===== src/rtl/sevenseg_scan_if.sv =====
// ---------------------------------------------------------------------------
// sevenseg_scan_if
//   Bundles the data/strobe inputs and the display outputs of the
//   seven-segment scanner so they can be passed as one port.
//
//   Signals
//     value [15:0]  nibble k (value[4k+3:4k]) is shown on digit k, k=0 rightmost
//     load          one-cycle strobe, captures value into the shadow register
//     an    [3:0]   digit enables, active-low (one low bit, or all high = blank)
//     seg   [6:0]   {g,f,e,d,c,b,a}, active-low
//     busy          high in the cycle whose closing edge advances the scan
//
//   Modports
//     master : the data source / observer (drives value, load)
//     slave  : the scanner itself (drives an, seg, busy)
// ---------------------------------------------------------------------------
interface sevenseg_if;
  logic [15:0] value;
  logic        load;
  logic [3:0]  an;
  logic [6:0]  seg;
  logic        busy;

  modport master (
    output value,
    output load,
    input  an,
    input  seg,
    input  busy
  );

  modport slave (
    input  value,
    input  load,
    output an,
    output seg,
    output busy
  );
endinterface


===== src/rtl/sevenseg_scan.sv =====
// ---------------------------------------------------------------------------
// sevenseg_scan
//   Time-multiplexed 4-digit common-anode seven-segment driver. A 16-bit
//   value is captured into a shadow register on a load strobe; the scanner
//   lights one digit per refresh slot of REFRESH_DIV clocks, hex-decoding the
//   matching shadow nibble. an/seg are registered and only change on a slot
//   boundary, so a load in mid-slot never disturbs the digit being shown.
//
//   Parameters
//     REFRESH_DIV  clk cycles per digit slot (>= 2)
//     DIV_W        slot counter width, 2**DIV_W >= REFRESH_DIV
//
//   Ports
//     clk    system clock
//     reset  synchronous, active-high; returns the scanner to its blank
//            start state (first lit digit is digit 0, REFRESH_DIV cycles
//            after release)
//     bus    sevenseg_if.slave : value/load in, an/seg/busy out
//
//   Build option
//     LEADING_ZERO_BLANK_EN : when defined, digits 3..1 are blanked during
//     their slot if that nibble and every nibble above it are zero. Digit 0
//     is always shown. Slot timing is the same either way.
// ---------------------------------------------------------------------------
module sevenseg_scan #(
  parameter int REFRESH_DIV = 100000,
  parameter int DIV_W       = 17
) (
  input  logic       clk,
  input  logic       reset,
  sevenseg_if.slave  bus
);

  logic [DIV_W-1:0] div_cnt_q, div_cnt_d;
  logic [1:0]       digit_idx_q, digit_idx_d;
  logic [15:0]      shadow_q, shadow_d;
  logic [3:0]       an_q, an_d;
  logic [6:0]       seg_q, seg_d;
  logic             tick;

  function automatic logic [6:0] hex_decode(input logic [3:0] nib);
    logic [6:0] s;
    case (nib)
      4'h0: s = 7'b1000000;
      4'h1: s = 7'b1111001;
      4'h2: s = 7'b0100100;
      4'h3: s = 7'b0110000;
      4'h4: s = 7'b0011001;
      4'h5: s = 7'b0010010;
      4'h6: s = 7'b0000010;
      4'h7: s = 7'b1111000;
      4'h8: s = 7'b0000000;
      4'h9: s = 7'b0010000;
      4'hA: s = 7'b0001000;
      4'hB: s = 7'b0000011;
      4'hC: s = 7'b1000110;
      4'hD: s = 7'b0100001;
      4'hE: s = 7'b0000110;
      default: s = 7'b0001110;
    endcase
    return s;
  endfunction

  function automatic logic [3:0] nibble_sel(input logic [15:0] v, input logic [1:0] k);
    logic [3:0] n;
    case (k)
      2'd0:    n = v[3:0];
      2'd1:    n = v[7:4];
      2'd2:    n = v[11:8];
      default: n = v[15:12];
    endcase
    return n;
  endfunction

  // True when digit k is a leading zero: it and all digits above it are 0.
  function automatic logic leading_zero(input logic [15:0] v, input logic [1:0] k);
    logic z;
    case (k)
      2'd1:    z = (v[15:4]  == 12'h000);
      2'd2:    z = (v[15:8]  == 8'h00);
      2'd3:    z = (v[15:12] == 4'h0);
      default: z = 1'b0;
    endcase
    return z;
  endfunction

  assign tick = (div_cnt_q == DIV_W'(REFRESH_DIV - 1));

  always_comb begin
    div_cnt_d   = tick ? '0 : div_cnt_q + DIV_W'(1);
    digit_idx_d = digit_idx_q;
    an_d        = an_q;
    seg_d       = seg_q;
    // A load coinciding with a tick still lands here, but the decode below
    // reads shadow_q, so that tick shows the old data.
    shadow_d    = bus.load ? bus.value : shadow_q;

    if (tick) begin
      // Index wraps 3 -> 0 naturally in 2 bits; outputs follow the new index.
      digit_idx_d = digit_idx_q + 2'd1;
      an_d        = ~(4'b0001 << digit_idx_d);
      seg_d       = hex_decode(nibble_sel(shadow_q, digit_idx_d));
`ifdef LEADING_ZERO_BLANK_EN
      if (leading_zero(shadow_q, digit_idx_d)) begin
        an_d  = 4'b1111;
        seg_d = 7'b1111111;
      end
`else
      if (leading_zero(shadow_q, digit_idx_d) && 1'b0) begin
        an_d  = 4'b1111;
        seg_d = 7'b1111111;
      end
`endif
    end
  end

  // Reset starts at index 3 so the first tick lands on digit 0.
  always_ff @(posedge clk) begin
    if (reset) begin
      div_cnt_q   <= '0;
      digit_idx_q <= 2'd3;
      shadow_q    <= 16'h0000;
      an_q        <= 4'b1111;
      seg_q       <= 7'b1111111;
    end else begin
      div_cnt_q   <= div_cnt_d;
      digit_idx_q <= digit_idx_d;
      shadow_q    <= shadow_d;
      an_q        <= an_d;
      seg_q       <= seg_d;
    end
  end

  assign bus.an   = an_q;
  assign bus.seg  = seg_q;
  assign bus.busy = tick;

endmodule


===== src/flat_wrapper.sv =====
// flat-port wrapper written by rule: the top's interface ports become plain ports
module sevenseg_scan_flat 
#(
  parameter int REFRESH_DIV = 100000,
  parameter int DIV_W       = 17
)
  (clk, reset, bus_value, bus_load, bus_an, bus_seg, bus_busy);
  sevenseg_if bus_i ();
  input  logic clk;
  input  logic reset;
  input wire logic [$bits(bus_i.value)-1:0] bus_value;
  input wire logic [$bits(bus_i.load)-1:0] bus_load;
  output wire logic [$bits(bus_i.an)-1:0] bus_an;
  output wire logic [$bits(bus_i.seg)-1:0] bus_seg;
  output wire logic [$bits(bus_i.busy)-1:0] bus_busy;
  assign bus_i.value = bus_value;
  assign bus_i.load = bus_load;
  assign bus_an = bus_i.an;
  assign bus_seg = bus_i.seg;
  assign bus_busy = bus_i.busy;
  sevenseg_scan #(.REFRESH_DIV(REFRESH_DIV), .DIV_W(DIV_W)) u_core (.clk(clk), .reset(reset), .bus(bus_i));
endmodule

===== config.mk =====
export PLATFORM = ihp-sg13g2
export DESIGN_NAME = sevenseg_scan_flat
export DESIGN_NICKNAME = d
export VERILOG_FILES = /design/src/rtl/sevenseg_scan_if.sv /design/src/rtl/sevenseg_scan.sv /design/src/flat_wrapper.sv
export SDC_FILE = /design/constraint.sdc
export NUM_CORES = 1
export LEC_CHECK = 0
export CAP_MARGIN = 15
export CORE_ASPECT_RATIO = 1.1
export CORE_MARGIN = 24
export CORE_UTILIZATION = 30
export CTS_CLUSTER_DIAMETER = 120
export DETAILED_ROUTE_END_ITERATION = 10
export DONT_BUFFER_PORTS = 1
export GPL_ROUTABILITY_DRIVEN = 0
export PLACE_DENSITY_LB_ADDON = 0.15
export SLEW_MARGIN = 20
export SYNTH_ARGS = -nofsm -noshare
export SYNTH_HDL_FRONTEND = slang
export SYNTH_SLANG_ARGS = --single-unit

===== constraint.sdc =====
create_clock -name clk -period 2.2 [get_ports clk]
set_input_delay 0.44 -clock clk [delete_from_list [all_inputs] [get_ports clk]]
set_output_delay 0.44 -clock clk [all_outputs]
set_load 0.02 [all_outputs]

==> impl_results.rst, run 1 <==
.. list-table::
   :header-rows: 1

   * - Metric
     - Value
   * - Hold Path Class
     - in2reg
   * - Seq/Total Area, Yosys
     - 51.37%
   * - Post-layout minimum cycle time
     - 1.558 ns
   * - Synthesis-stage register bit count
     - 46
   * - Pre-CTS setup slack
     - 0.6212 ns
   * - Clock buffers created by TritonCTS
     - 9
   * - Hold Path Depth
     - 1
   * - Drc violations
     - 0
   * - Clock-pin slew reported for the worst setup and hold paths after clock tree synthesis
     - 0.05 ns
   * - Number of diodes added for antenna fixing
     - 0
   * - Worst EP arrival
     - 1.67 ns
   * - Max_slew headroom
     - 89.02%
   * - Actual slew at the worst max-slew pin
     - 0.2752 ns
   * - Share of power burned in combinational logic
     - 3.8%
   * - Pleak
     - 584.3 nW
   * - Routed len/inst
     - 23.30 um
   * - Number of max-fanout violations in the final report
     - 0
   * - Fin. Hold Viols
     - 0
   * - Insertion delay to the later sink of the worst-skew pair
     - 0.23 ns
   * - First-iteration detailed-routing DRC count
     - 71
   * - Count of filler cells inserted in the layout
     - 937
   * - Outcome
     - complete, no violations
   * - Cell count after synthesis
     - 248
   * - Worst hold path endpoint
     - u_core.shadow_q[11]
   * - Slowest cell delay on critical path
     - 0.34 ns
   * - Number of antenna violations at the first check in global routing
     - 0
   * - Clk sink count
     - 46
   * - Clock tree from TritonCTS
     - built
   * - H-tree depth
     - 3
   * - Average footprint of a synthesized cell
     - 17.69 um^2
   * - Vias in the first global route
     - 1780
   * - Netlist Area Pre-Place
     - 4387 um^2
   * - Boundary pin count
     - 31
   * - Length in cells of the worst reg-to-reg path
     - 7
   * - Count of synthesis-stage warnings from yosys
     - 1
   * - Setup repair after global routing missed its margin
     - false
   * - Endpoint of the worst-slack reg-to-reg timing path
     - u_core.bus.seg[3]
   * - Part of the power in registers
     - 73.8%
   * - Area added between synthesis and finish
     - 7.444%
   * - Final WS setup
     - 0.6425 ns
   * - Setup total negative slack
     - 0 ns
   * - Most repeated library cell on the critical path
     - buf_1
   * - Setup repair bufs after CTS
     - 0
   * - Register area
     - 2253 um^2
   * - Overall track demand over capacity in global routing
     - 3.601%
   * - Min-Delay Startpoint
     - reset
   * - Vias per Instance
     - 5.513
   * - Core Region
     - 13930 um^2
   * - Proportion of total power due to net switching
     - 14.89%
   * - P_sw
     - 226.6 uW
   * - Logic depth of the worst setup path including buffers
     - 7
   * - Remaining Overflow, GRT
     - 0
   * - Family with the most delay on the worst path
     - flip-flops
   * - Initial DRT Pass Iterations
     - 2
   * - Setup violations, final
     - 0
   * - Total vias in the final route
     - 1654
   * - Share of post-route cells with drive strength above 1
     - 4.333%
   * - Number of buffers between clock root and the deepest sink
     - 2
   * - Kind of end point of the critical path
     - flip-flop
   * - Detail Placement HPWL
     - 5.120 mm
   * - Clock group share of total power
     - 22.4%
   * - Number of nets with antenna violations after routing
     - 0
   * - Power per unit of standard cell area
     - 322.8 nW/um^2
   * - Critical-path cell list
     - buf_1 > mux4_1 > buf_1 > nor2b_1 > or2_1 > a221oi_1 > a21oi_1
   * - Max Clock Skew
     - 0.006273 ns
   * - Critical path startpoint category
     - flip-flop
   * - Hold buffer count at CTS
     - 0
   * - Floorplan die area
     - 28550 um^2
   * - Finished Core Util
     - 33.83%
   * - Starting utilization of the core area
     - 31.48%
   * - Overall die width
     - 163.3 um
   * - Number of tapcells
     - 0
   * - Global-route wire length before repair
     - 11.30 mm
   * - Number of input and output port buffers inserted
     - 0
   * - Register-to-register setup slack
     - 0.64 ns
   * - Quantity of gates resized following cts
     - 0
   * - Total length of routed wires
     - 6.989 mm
   * - Die height
     - 174.8 um
   * - FMAX
     - 642.0 MHz
   * - Maximum number of pins on one net before global-route repair
     - 33
   * - Final critical-path share of the clock period
     - 70.80%
   * - Number of buffers and inverters on the critical path
     - 2
   * - Cell at the root of the clock tree
     - buf_4
   * - Kind of critical path
     - reg2reg
   * - Max-slew violation count
     - 0
   * - Largest fanout on the critical path
     - 8
   * - Footprint of the multi-input gates
     - 1882 um^2
   * - Number of unique standard cell types used by synthesis
     - 33
   * - IR drop worst, VDD
     - 4.494 mV
   * - Number of max-cap violations
     - 0
   * - Total power after layout
     - 1.522 mW
   * - Reg2Reg Launch Point
     - u_core.digit_idx_q[0]
   * - Max stage delay cell, worst path
     - dfrbpq_1
   * - Row Count
     - 32
   * - Worst path required time
     - 2.31 ns
   * - Final layout net count
     - 319
   * - Internal power
     - 1.294 mW
[sequential cells by signal (all words and copies together) (netlist names)]
register	count
u_core.bus.seg	7
u_core.bus.an	4
u_core.shadow_q	16
u_core.digit_idx_q	2
u_core.div_cnt_q	17
[Yosys cell counts]
cell	n	area, um^2
a21o_1	3	38.10
a21oi_1	17	154.2
a221oi_1	1	14.52
a22oi_1	1	10.85
and2_1	8	72.58
and3_1	6	76.20
and4_1	4	58.06
and4_2	1	16.33
buf_1	6	43.55
buf_16	1	45.36
buf_2	5	45.36
buf_8	4	94.35
dfrbpq_1	46	2253
inv_1	3	16.33
mux2_1	1	18.14
mux4_1	4	152.4
nand2_1	25	181.4
nand2b_1	19	172.4
nand3_1	8	72.58
nand3b_1	2	25.40
nand4_1	4	43.55
nor2_1	30	217.7
nor2b_1	6	54.43
nor2b_2	1	12.70
nor3_1	2	18.14
nor3_2	2	32.66
nor4_1	1	10.89
o21ai_1	11	99.79
or2_1	6	54.43
or3_1	1	12.70
tiehi	1	7.258
xnor2_1	6	87.09
xor2_1	12	174.2
[cell type report]
type / count / share of cell area, %
clock buffers: 9 / 2.771
flip-flops and latches: 46 / 47.81
repair buffers: 12 / 1.848
tie cells: 46 / 7.082
clock inverters: 2 / 0.2309
inverters: 3 / 0.3464
multi-input cells: 182 / 39.92
[placed cells by master (no fill, tap or decap), types with 8 or more instances in the layout]
cell type,count
nand2_1,25
tiehi,46
dfrbpq_1,46
buf_1,12
nor2_1,30
buf_4,9
a21oi_1,17
and2_1,8
nand2b_1,19
o21ai_1,11
xor2_1,12
nand3_1,8
[power groups by stage]
stage	logic [mW]	clock network (mW)	registers (mW)
6_report	0.0571	0.341	1.12
5_1_grt	0.0662	0.397	1.12
4_1_cts	0.0566	0.362	1.12
3_5_place_dp	0.0564	0	1.14
3_3_place_gp	0.0565	0	1.14
2_1_floorplan	0.0599	0	1.13
[through the flow]
step	std cells	hold slack (ns)	cell area, um^2
finish	300	0.2616	4714
global route	300	0.2400	4714
CTS	300	0.2566	4714
detailed placement	289	0.2911	4572
global placement	289	0.2865	4572
floorplan	293	0.2769	4714
[per-layer routing]
metal   wire length [um]  up-vias  GRT usage (%)
Metal4                20        0              0
Metal3              3337        7          6.065
Metal1                 -      927              -
Metal2              3631      720          8.559
Metal5                 0        -              0
[worst reg2reg max path, stage delays in order (launching register included)]
cell,delay (ns)
dfrbpq_1,0.34
buf_1,0.18
mux4_1,0.27
buf_1,0.15
nor2b_1,0.13
or2_1,0.12
a221oi_1,0.16
a21oi_1,0.09
[logic make-up (layout without fill, tap and decap cells)]
logic type                after synthesis  after routing  synth area share [%]
other                                   1             46                0.1654
xor gates and xnor gates               18             18                 5.955
and+or+nand+nor                       126            126                 25.81
muxes                                   5              5                 3.888
buffers and inverters                  19             26                 5.583
AOI/OAI and AO/OA                      33             33                 7.237
DFF                                    46             46                 51.37
[worst max-delay path by stage]
| stage | from | end | slack, ns |
|---|---|---|---|
| after global routing | u_core.digit_idx_q[0] | u_core.bus.seg[3] | 0.48 |
| after CTS | u_core.digit_idx_q[0] | u_core.bus.seg[3] | 0.60 |
| after floorplan | u_core.div_cnt_q[0] | u_core.div_cnt_q[1] | 1.03 |
| after global placement | u_core.digit_idx_q[0] | u_core.bus.seg[3] | 0.61 |
| final | u_core.digit_idx_q[0] | u_core.bus.seg[3] | 0.64 |
| after detailed placement | u_core.digit_idx_q[0] | u_core.bus.seg[3] | 0.62 |
(Power assumes the default switching activity.)
==> inputs of run 2 (changes only) <==
==> constraint.sdc (replaced) <==
create_clock -name clk -period 1.5 [get_ports clk]
set_input_delay 0.3 -clock clk [delete_from_list [all_inputs] [get_ports clk]]
set_output_delay 0.3 -clock clk [all_outputs]
set_load 0.02 [all_outputs]
==> run 2 against run 1 <==
Sequential power up 47%; utilization grew 0.25 points; highest routed layer unchanged; largest cell class unchanged; power grew 47%.
==> impl_results.rst, run 2 (synthesis results as in run 1) <==
.. list-table::
   :header-rows: 1

   * - Metric
     - Value
   * - Maximum number of pins on one net before global-route repair
     - 33 (unchanged)
   * - Vias per Instance
     - 5.554 (+0.75%)
   * - Area added between synthesis and finish
     - 8.230%
   * - Fin. Hold Viols
     - 0 (unchanged)
   * - Cell at the root of the clock tree
     - buf_4
   * - Post-layout minimum cycle time
     - 1.389 ns
   * - Floorplan die area
     - 28550 um^2 (unchanged)
   * - Flip-flop count of the largest register, all copies and words added
     - 17 (unchanged)
   * - Critical-path cell list
     - and4_2 > nand2_1 > nor3_2 > buf_2
   * - Actual slew at the worst max-slew pin
     - 0.2587 ns (-0.01655 ns)
   * - Family with the most delay on the worst path
     - simple AND/OR/NAND/NOR gates
   * - Setup total negative slack
     - 0 ns (unchanged)
   * - Final layout net count
     - 322 (+0.94%)
   * - Number of antenna violations at the first check in global routing
     - 0 (unchanged)
   * - Power per unit of standard cell area
     - 471.8 nW/um^2 (+46%)
   * - Max_slew headroom
     - 89.68% (+0.66 points)
   * - Number of diodes added for antenna fixing
     - 0 (unchanged)
   * - Finished Core Util
     - 34.08% (+0.25 points)
   * - Max Clock Skew
     - 0.005144 ns (-0.001129 ns)
   * - IR drop worst, VDD
     - 4.446 mV (-1.1%)
   * - Number of max-cap violations
     - 0 (unchanged)
   * - Boundary pin count
     - 31 (unchanged)
   * - Overall track demand over capacity in global routing
     - 3.598% (about the same)
   * - Hold buffer count at CTS
     - 0 (unchanged)
   * - Global-route wire length before repair
     - 11.26 mm (-0.32%)
   * - Number of max-fanout violations in the final report
     - 0 (unchanged)
   * - Setup repair after global routing missed its margin
     - false
   * - Number of nets with antenna violations after routing
     - 0 (unchanged)
   * - Hold Path Class
     - in2reg
   * - Critical path startpoint category
     - flip-flop
   * - Worst EP arrival
     - 1.09 ns (-0.58 ns)
   * - FMAX
     - 719.8 MHz
   * - Max stage delay cell, worst path
     - dfrbpq_1
   * - Number of buffers between clock root and the deepest sink
     - 2 (unchanged)
   * - Clock-pin slew reported for the worst setup and hold paths after clock tree synthesis
     - 0.05 ns (about the same)
   * - Die height
     - 174.8 um (unchanged)
   * - Outcome
     - complete, no violations
   * - Total power after layout
     - 2.240 mW (+47%)
   * - Kind of critical path
     - reg2out
   * - Pleak
     - 584.7 nW (about the same)
   * - Core Region
     - 13930 um^2 (unchanged)
   * - Overall die width
     - 163.3 um (unchanged)
   * - Insertion delay to the later sink of the worst-skew pair
     - 0.24 ns (about the same)
   * - Register with the highest flop count
     - u_core.div_cnt_q
   * - Routed len/inst
     - 23.24 um (-0.23%)
   * - Slowest cell delay on critical path
     - 0.24 ns (-0.10 ns)
   * - Post-Route Hold Slack
     - 0.1134 ns (-0.1482 ns)
   * - Starting utilization of the core area
     - 31.48% (unchanged)
   * - H-tree depth
     - 3 (unchanged)
   * - Kind of end point of the critical path
     - output port
   * - Final critical-path share of the clock period
     - 92.61%
   * - Row Count
     - 32 (unchanged)
   * - First-iteration detailed-routing DRC count
     - 71 (unchanged)
   * - Clock tree from TritonCTS
     - built
   * - Clk sink count
     - 46 (unchanged)
   * - Commonest cells after routing, fill and taps aside
     - dfrbpq_1 (46), tiehi (46), nor2_1 (30)
   * - Vias in the first global route
     - 1815 (+2.0%)
   * - Count of filler cells inserted in the layout
     - 925 (-1.3%)
   * - Detail Placement HPWL
     - 5.154 mm (+0.68%)
   * - Total length of routed wires
     - 7.043 mm (+0.77%)
   * - Drc violations
     - 0 (unchanged)
   * - Number of input and output port buffers inserted
     - 0 (unchanged)
   * - Footprint of the multi-input gates
     - 1883 um^2 (about the same)
   * - Initial DRT Pass Iterations
     - 4 (+2)
   * - Register area
     - 2253 um^2 (unchanged)
   * - Largest fanout on the critical path
     - 5 (-3)
   * - Number of buffers and inverters on the critical path
     - 1 (-1)
   * - Remaining Overflow, GRT
     - 0 (unchanged)
   * - Worst path required time
     - 1.20 ns (-1.11 ns)
   * - Clock buffers created by TritonCTS
     - 9 (unchanged)
   * - Share of post-route cells with drive strength above 1
     - 5.611% (+1.3 points)
   * - Total vias in the final route
     - 1683 (+1.8%)
   * - Setup violations, final
     - 0 (unchanged)
   * - Max-slew violation count
     - 0 (unchanged)
   * - Number of tapcells
     - 0 (unchanged)
run 2: final cells by class:
type                            instances  share of cell area (%)
Inverter                                3                  0.3439
Multi-Input combinational cell        182                   39.66
Timing Repair Buffer                   15                   2.522
Clock inverter                          2                  0.2293
Sequential cell                        46                   47.46
Clock buffer                            9                   2.751
Tie cell                               46                   7.031
run 2: stage by stage:
| stage | cell area (um^2) | std cells | setup slack (ns) |
|---|---|---|---|
| after floorplan | 4714 | 293 | 0.3315 |
| after global placement | 4589 | 291 | 0.1358 |
| after detailed placement | 4589 | 291 | 0.1281 |
| after CTS | 4730 | 302 | 0.01530 |
| after global routing | 4748 | 303 | 0.007073 |
| final | 4748 | 303 | 0.1108 |
run 2: worst paths after layout:
check                                            to  cells after the start  slack (ns)                 from
worst min-delay path             u_core.shadow_q[3]                      1        0.11                reset
worst min register to register  u_core.shadow_q[11]                      2        0.30  u_core.shadow_q[11]
worst max register to register     u_core.bus.an[2]                      7        0.14  u_core.div_cnt_q[0]
worst max-delay path                       bus_busy                      4        0.11  u_core.div_cnt_q[0]
run 2: power by group:
part	switching (mW)	total (mW)	internal, mW
clock	0.283	0.508	0.225
combinational	0.0456	0.0836	0.0380
sequential	0.0122	1.65	1.64
total	0.341	2.24	1.90
run 2: what timing repair did:
action | CTS | global route
setup endpoints to repair | 0 | 3
setup buffers | 0 | 1
resized for setup | 0 | 2
run 2: metal layers:
layer | vias up | GRT usage (%) | wire length [um]
Metal4 | 0 | 0 | 16
Metal5 | - | 0 | 0
Metal2 | 745 | 8.232 | 3490
Metal1 | 930 | - | -
Metal3 | 8 | 6.313 | 3536
==> inputs of run 3 (changes only) <==
--- a/config.mk
+++ b/config.mk
@@ -13,7 +13,6 @@
 export DETAILED_ROUTE_END_ITERATION = 10
 export DONT_BUFFER_PORTS = 1
 export GPL_ROUTABILITY_DRIVEN = 0
-export PLACE_DENSITY_LB_ADDON = 0.15
 export SLEW_MARGIN = 20
 export SYNTH_ARGS = -nofsm -noshare
 export SYNTH_HDL_FRONTEND = slang
==> constraint.sdc (replaced) <==
create_clock -name clk -period 1.55 [get_ports clk]
set_input_delay 0.31 -clock clk [delete_from_list [all_inputs] [get_ports clk]]
set_output_delay 0.31 -clock clk [all_outputs]
set_load 0.02 [all_outputs]
==> run 3 against run 2 <==
Utilization decreased by 0.13 points; sequential share of layout area increased by 0.18 points; via count decreased by 2.6%; sequential power decreased by 3%; design area decreased by 0.38%; die area unchanged.
==> impl_results.rst, run 3 (synthesis results as in run 1) <==
.. list-table::
   :header-rows: 1

   * - Metric
     - Value
   * - Pleak
     - 585.0 nW (about the same)
   * - Routed len/inst
     - 22.31 um (-4.0%)
   * - Metal4 track demand over resource in global routing
     - 0% (unchanged)
   * - Largest fanout on the critical path
     - 5 (unchanged)
   * - Max_slew headroom
     - 89.03% (-0.65 points)
   * - Vias per Instance
     - 5.427 (-2.3%)
   * - Number of buffers and inverters on the critical path
     - 1 (unchanged)
   * - Vias in the first global route
     - 1755 (-3.3%)
   * - Worst path required time
     - 1.24 ns (+0.04 ns)
   * - Overall die width
     - 163.3 um (unchanged)
   * - Critical path startpoint category
     - flip-flop
   * - Setup repair bufs after CTS
     - 0 (unchanged)
   * - Kind of end point of the critical path
     - output port
   * - Detail Placement HPWL
     - 5.188 mm (+0.64%)
   * - Area added between synthesis and finish
     - 7.816%
   * - Floorplan die area
     - 28550 um^2 (unchanged)
   * - First-iteration detailed-routing DRC count
     - 66 (-7.0%)
   * - Post-layout minimum cycle time
     - 1.393 ns
   * - Number of max-fanout violations in the final report
     - 0 (unchanged)
   * - H-tree depth
     - 3 (unchanged)
   * - Flip-flop count of the largest register, all copies and words added
     - 17 (unchanged)
   * - Core Region
     - 13930 um^2 (unchanged)
   * - Kind of critical path
     - reg2out
   * - Slowest cell delay on critical path
     - 0.23 ns (about the same)
   * - Number of tapcells
     - 0 (unchanged)
   * - Insertion delay to the later sink of the worst-skew pair
     - 0.23 ns (about the same)
   * - Final layout net count
     - 321 (-0.31%)
   * - Max Clock Skew
     - 0.004074 ns (-0.001070 ns)
   * - Number of diodes added for antenna fixing
     - 0 (unchanged)
   * - Outcome
     - complete, no violations
   * - Fin. Hold Viols
     - 0 (unchanged)
   * - Number of input and output port buffers inserted
     - 0 (unchanged)
   * - Initial DRT Pass Iterations
     - 4 (unchanged)
   * - Commonest cells after routing, fill and taps aside
     - dfrbpq_1 (46), tiehi (46), nor2_1 (30)
   * - Total power after layout
     - 2.145 mW (-4.2%)
   * - Number of nets with antenna violations after routing
     - 0 (unchanged)
   * - Power per unit of standard cell area
     - 453.5 nW/um^2 (-3.9%)
   * - Count of filler cells inserted in the layout
     - 926 (+0.11%)
   * - Actual slew at the worst max-slew pin
     - 0.2749 ns (+0.01627 ns)
   * - Die height
     - 174.8 um (unchanged)
   * - Critical-path cell list
     - and4_1 > nand2_1 > nor3_2 > buf_2
   * - Starting utilization of the core area
     - 31.48% (unchanged)
   * - Worst EP arrival
     - 1.08 ns (about the same)
   * - Row Count
     - 32 (unchanged)
   * - Clock tree from TritonCTS
     - built
   * - Maximum number of pins on one net before global-route repair
     - 33 (unchanged)
   * - IR drop worst, VDD
     - 2.006 mV (-55%)
   * - Setup violations, final
     - 0 (unchanged)
   * - Number of buffers between clock root and the deepest sink
     - 2 (unchanged)
   * - Total vias in the final route
     - 1639 (-2.6%)
   * - Setup total negative slack
     - 0 ns (unchanged)
   * - Number of antenna violations at the first check in global routing
     - 0 (unchanged)
   * - Number of max-cap violations
     - 0 (unchanged)
   * - Clk sink count
     - 46 (unchanged)
   * - Hold Path Class
     - in2reg
   * - Total length of routed wires
     - 6.737 mm (-4.3%)
   * - Setup repair after global routing missed its margin
     - false
   * - Share of post-route cells with drive strength above 1
     - 4.636% (-0.97 points)
   * - Max stage delay cell, worst path
     - dfrbpq_1
   * - Family with the most delay on the worst path
     - simple AND/OR/NAND/NOR gates
   * - Clock buffers created by TritonCTS
     - 9 (unchanged)
   * - Global-route wire length before repair
     - 11.01 mm (-2.2%)
   * - Clock-pin slew reported for the worst setup and hold paths after clock tree synthesis
     - 0.04 ns (about the same)
   * - Max-slew violation count
     - 0 (unchanged)
   * - FMAX
     - 717.7 MHz
   * - Drc violations
     - 0 (unchanged)
   * - Overall track demand over capacity in global routing
     - 3.494% (-0.10 points)
   * - GR Metal3 Demand/Resource
     - 5.559% (-0.75 points)
   * - Final critical-path share of the clock period
     - 89.89%
   * - Register with the highest flop count
     - u_core.div_cnt_q
   * - Remaining Overflow, GRT
     - 0 (unchanged)
   * - GRT Metal2 Usage
     - 8.715% (+0.48 points)
   * - Boundary pin count
     - 31 (unchanged)
   * - Cell at the root of the clock tree
     - buf_4
   * - Hold buffer count at CTS
     - 0 (unchanged)
   * - Most utilized layer in the global route result
     - Metal2
-- run 3: cell types whose count changed in the layout (fill, tap and decap cells not counted) --
cell and delta:
and4_2 -1, buf_1 +1, buf_4 -1, and4_1 +1, buf_2 -1
-- run 3: final timing paths --
path	startpoint	to	slack, ns	depth (start not counted)
min	reset	u_core.div_cnt_q[6]	0.13	1
max	u_core.div_cnt_q[0]	bus_busy	0.16	4
min reg2reg	u_core.shadow_q[7]	u_core.shadow_q[7]	0.30	2
max reg2reg	u_core.div_cnt_q[0]	u_core.bus.an[2]	0.19	7
-- run 3: per-stage QoR --
step / setup WS, ns / cells / util, % / hold slack (ns) / instance area (um^2)
CTS: 0.08494 / 302 / 33.93 / 0.1277 / 4728
global route: 0.03857 / 302 / 33.95 / 0.1108 / 4730
finish: 0.1567 / 302 / 33.95 / 0.1322 / 4730
detailed placement: 0.1845 / 291 / 32.92 / 0.2904 / 4587
global placement: 0.1871 / 291 / 32.92 / 0.2876 / 4587
floorplan: 0.3815 / 293 / - / 0.2769 / 4714
-- run 3: worst reg2reg max path: stages (launching register included) --
cell      delay, ns
dfrbpq_1       0.23
and4_1         0.22
nand2_1        0.13
nor3_2         0.19
buf_1          0.19
buf_1          0.12
or2_1          0.07
a21o_1         0.09
-- run 3: routing by layer --
layer / vias to the layer above / wire [um]
Metal5: - / 0
Metal4: 0 / 80
Metal3: 15 / 3155
Metal2: 693 / 3500
Metal1: 931 / -
-- run 3: cell type report --
type                    count  area [um^2]  share of cell area, %
flip-flops and latches     46         2253                  47.64
multi-input cells         182         1882                  39.78
tie cells                  46        333.8                  7.058
clock buffers               9        130.6                  2.762
repair buffers             14        103.4                  2.186
inverters                   3        16.33                 0.3452
clock inverters             2        10.89                 0.2301
-- run 3: report_power, final --
part           internal [mW]  switching, mW
registers               1.58         0.0114
clock network          0.217          0.251
logic                 0.0365         0.0445
total                   1.84          0.307
-- run 3: repair_timing --
item                                    in CTS  in global routing
endpoints found under the hold margin        0                  0
endpoints found under the setup margin       0                  1
gates resized for setup                      0                  1
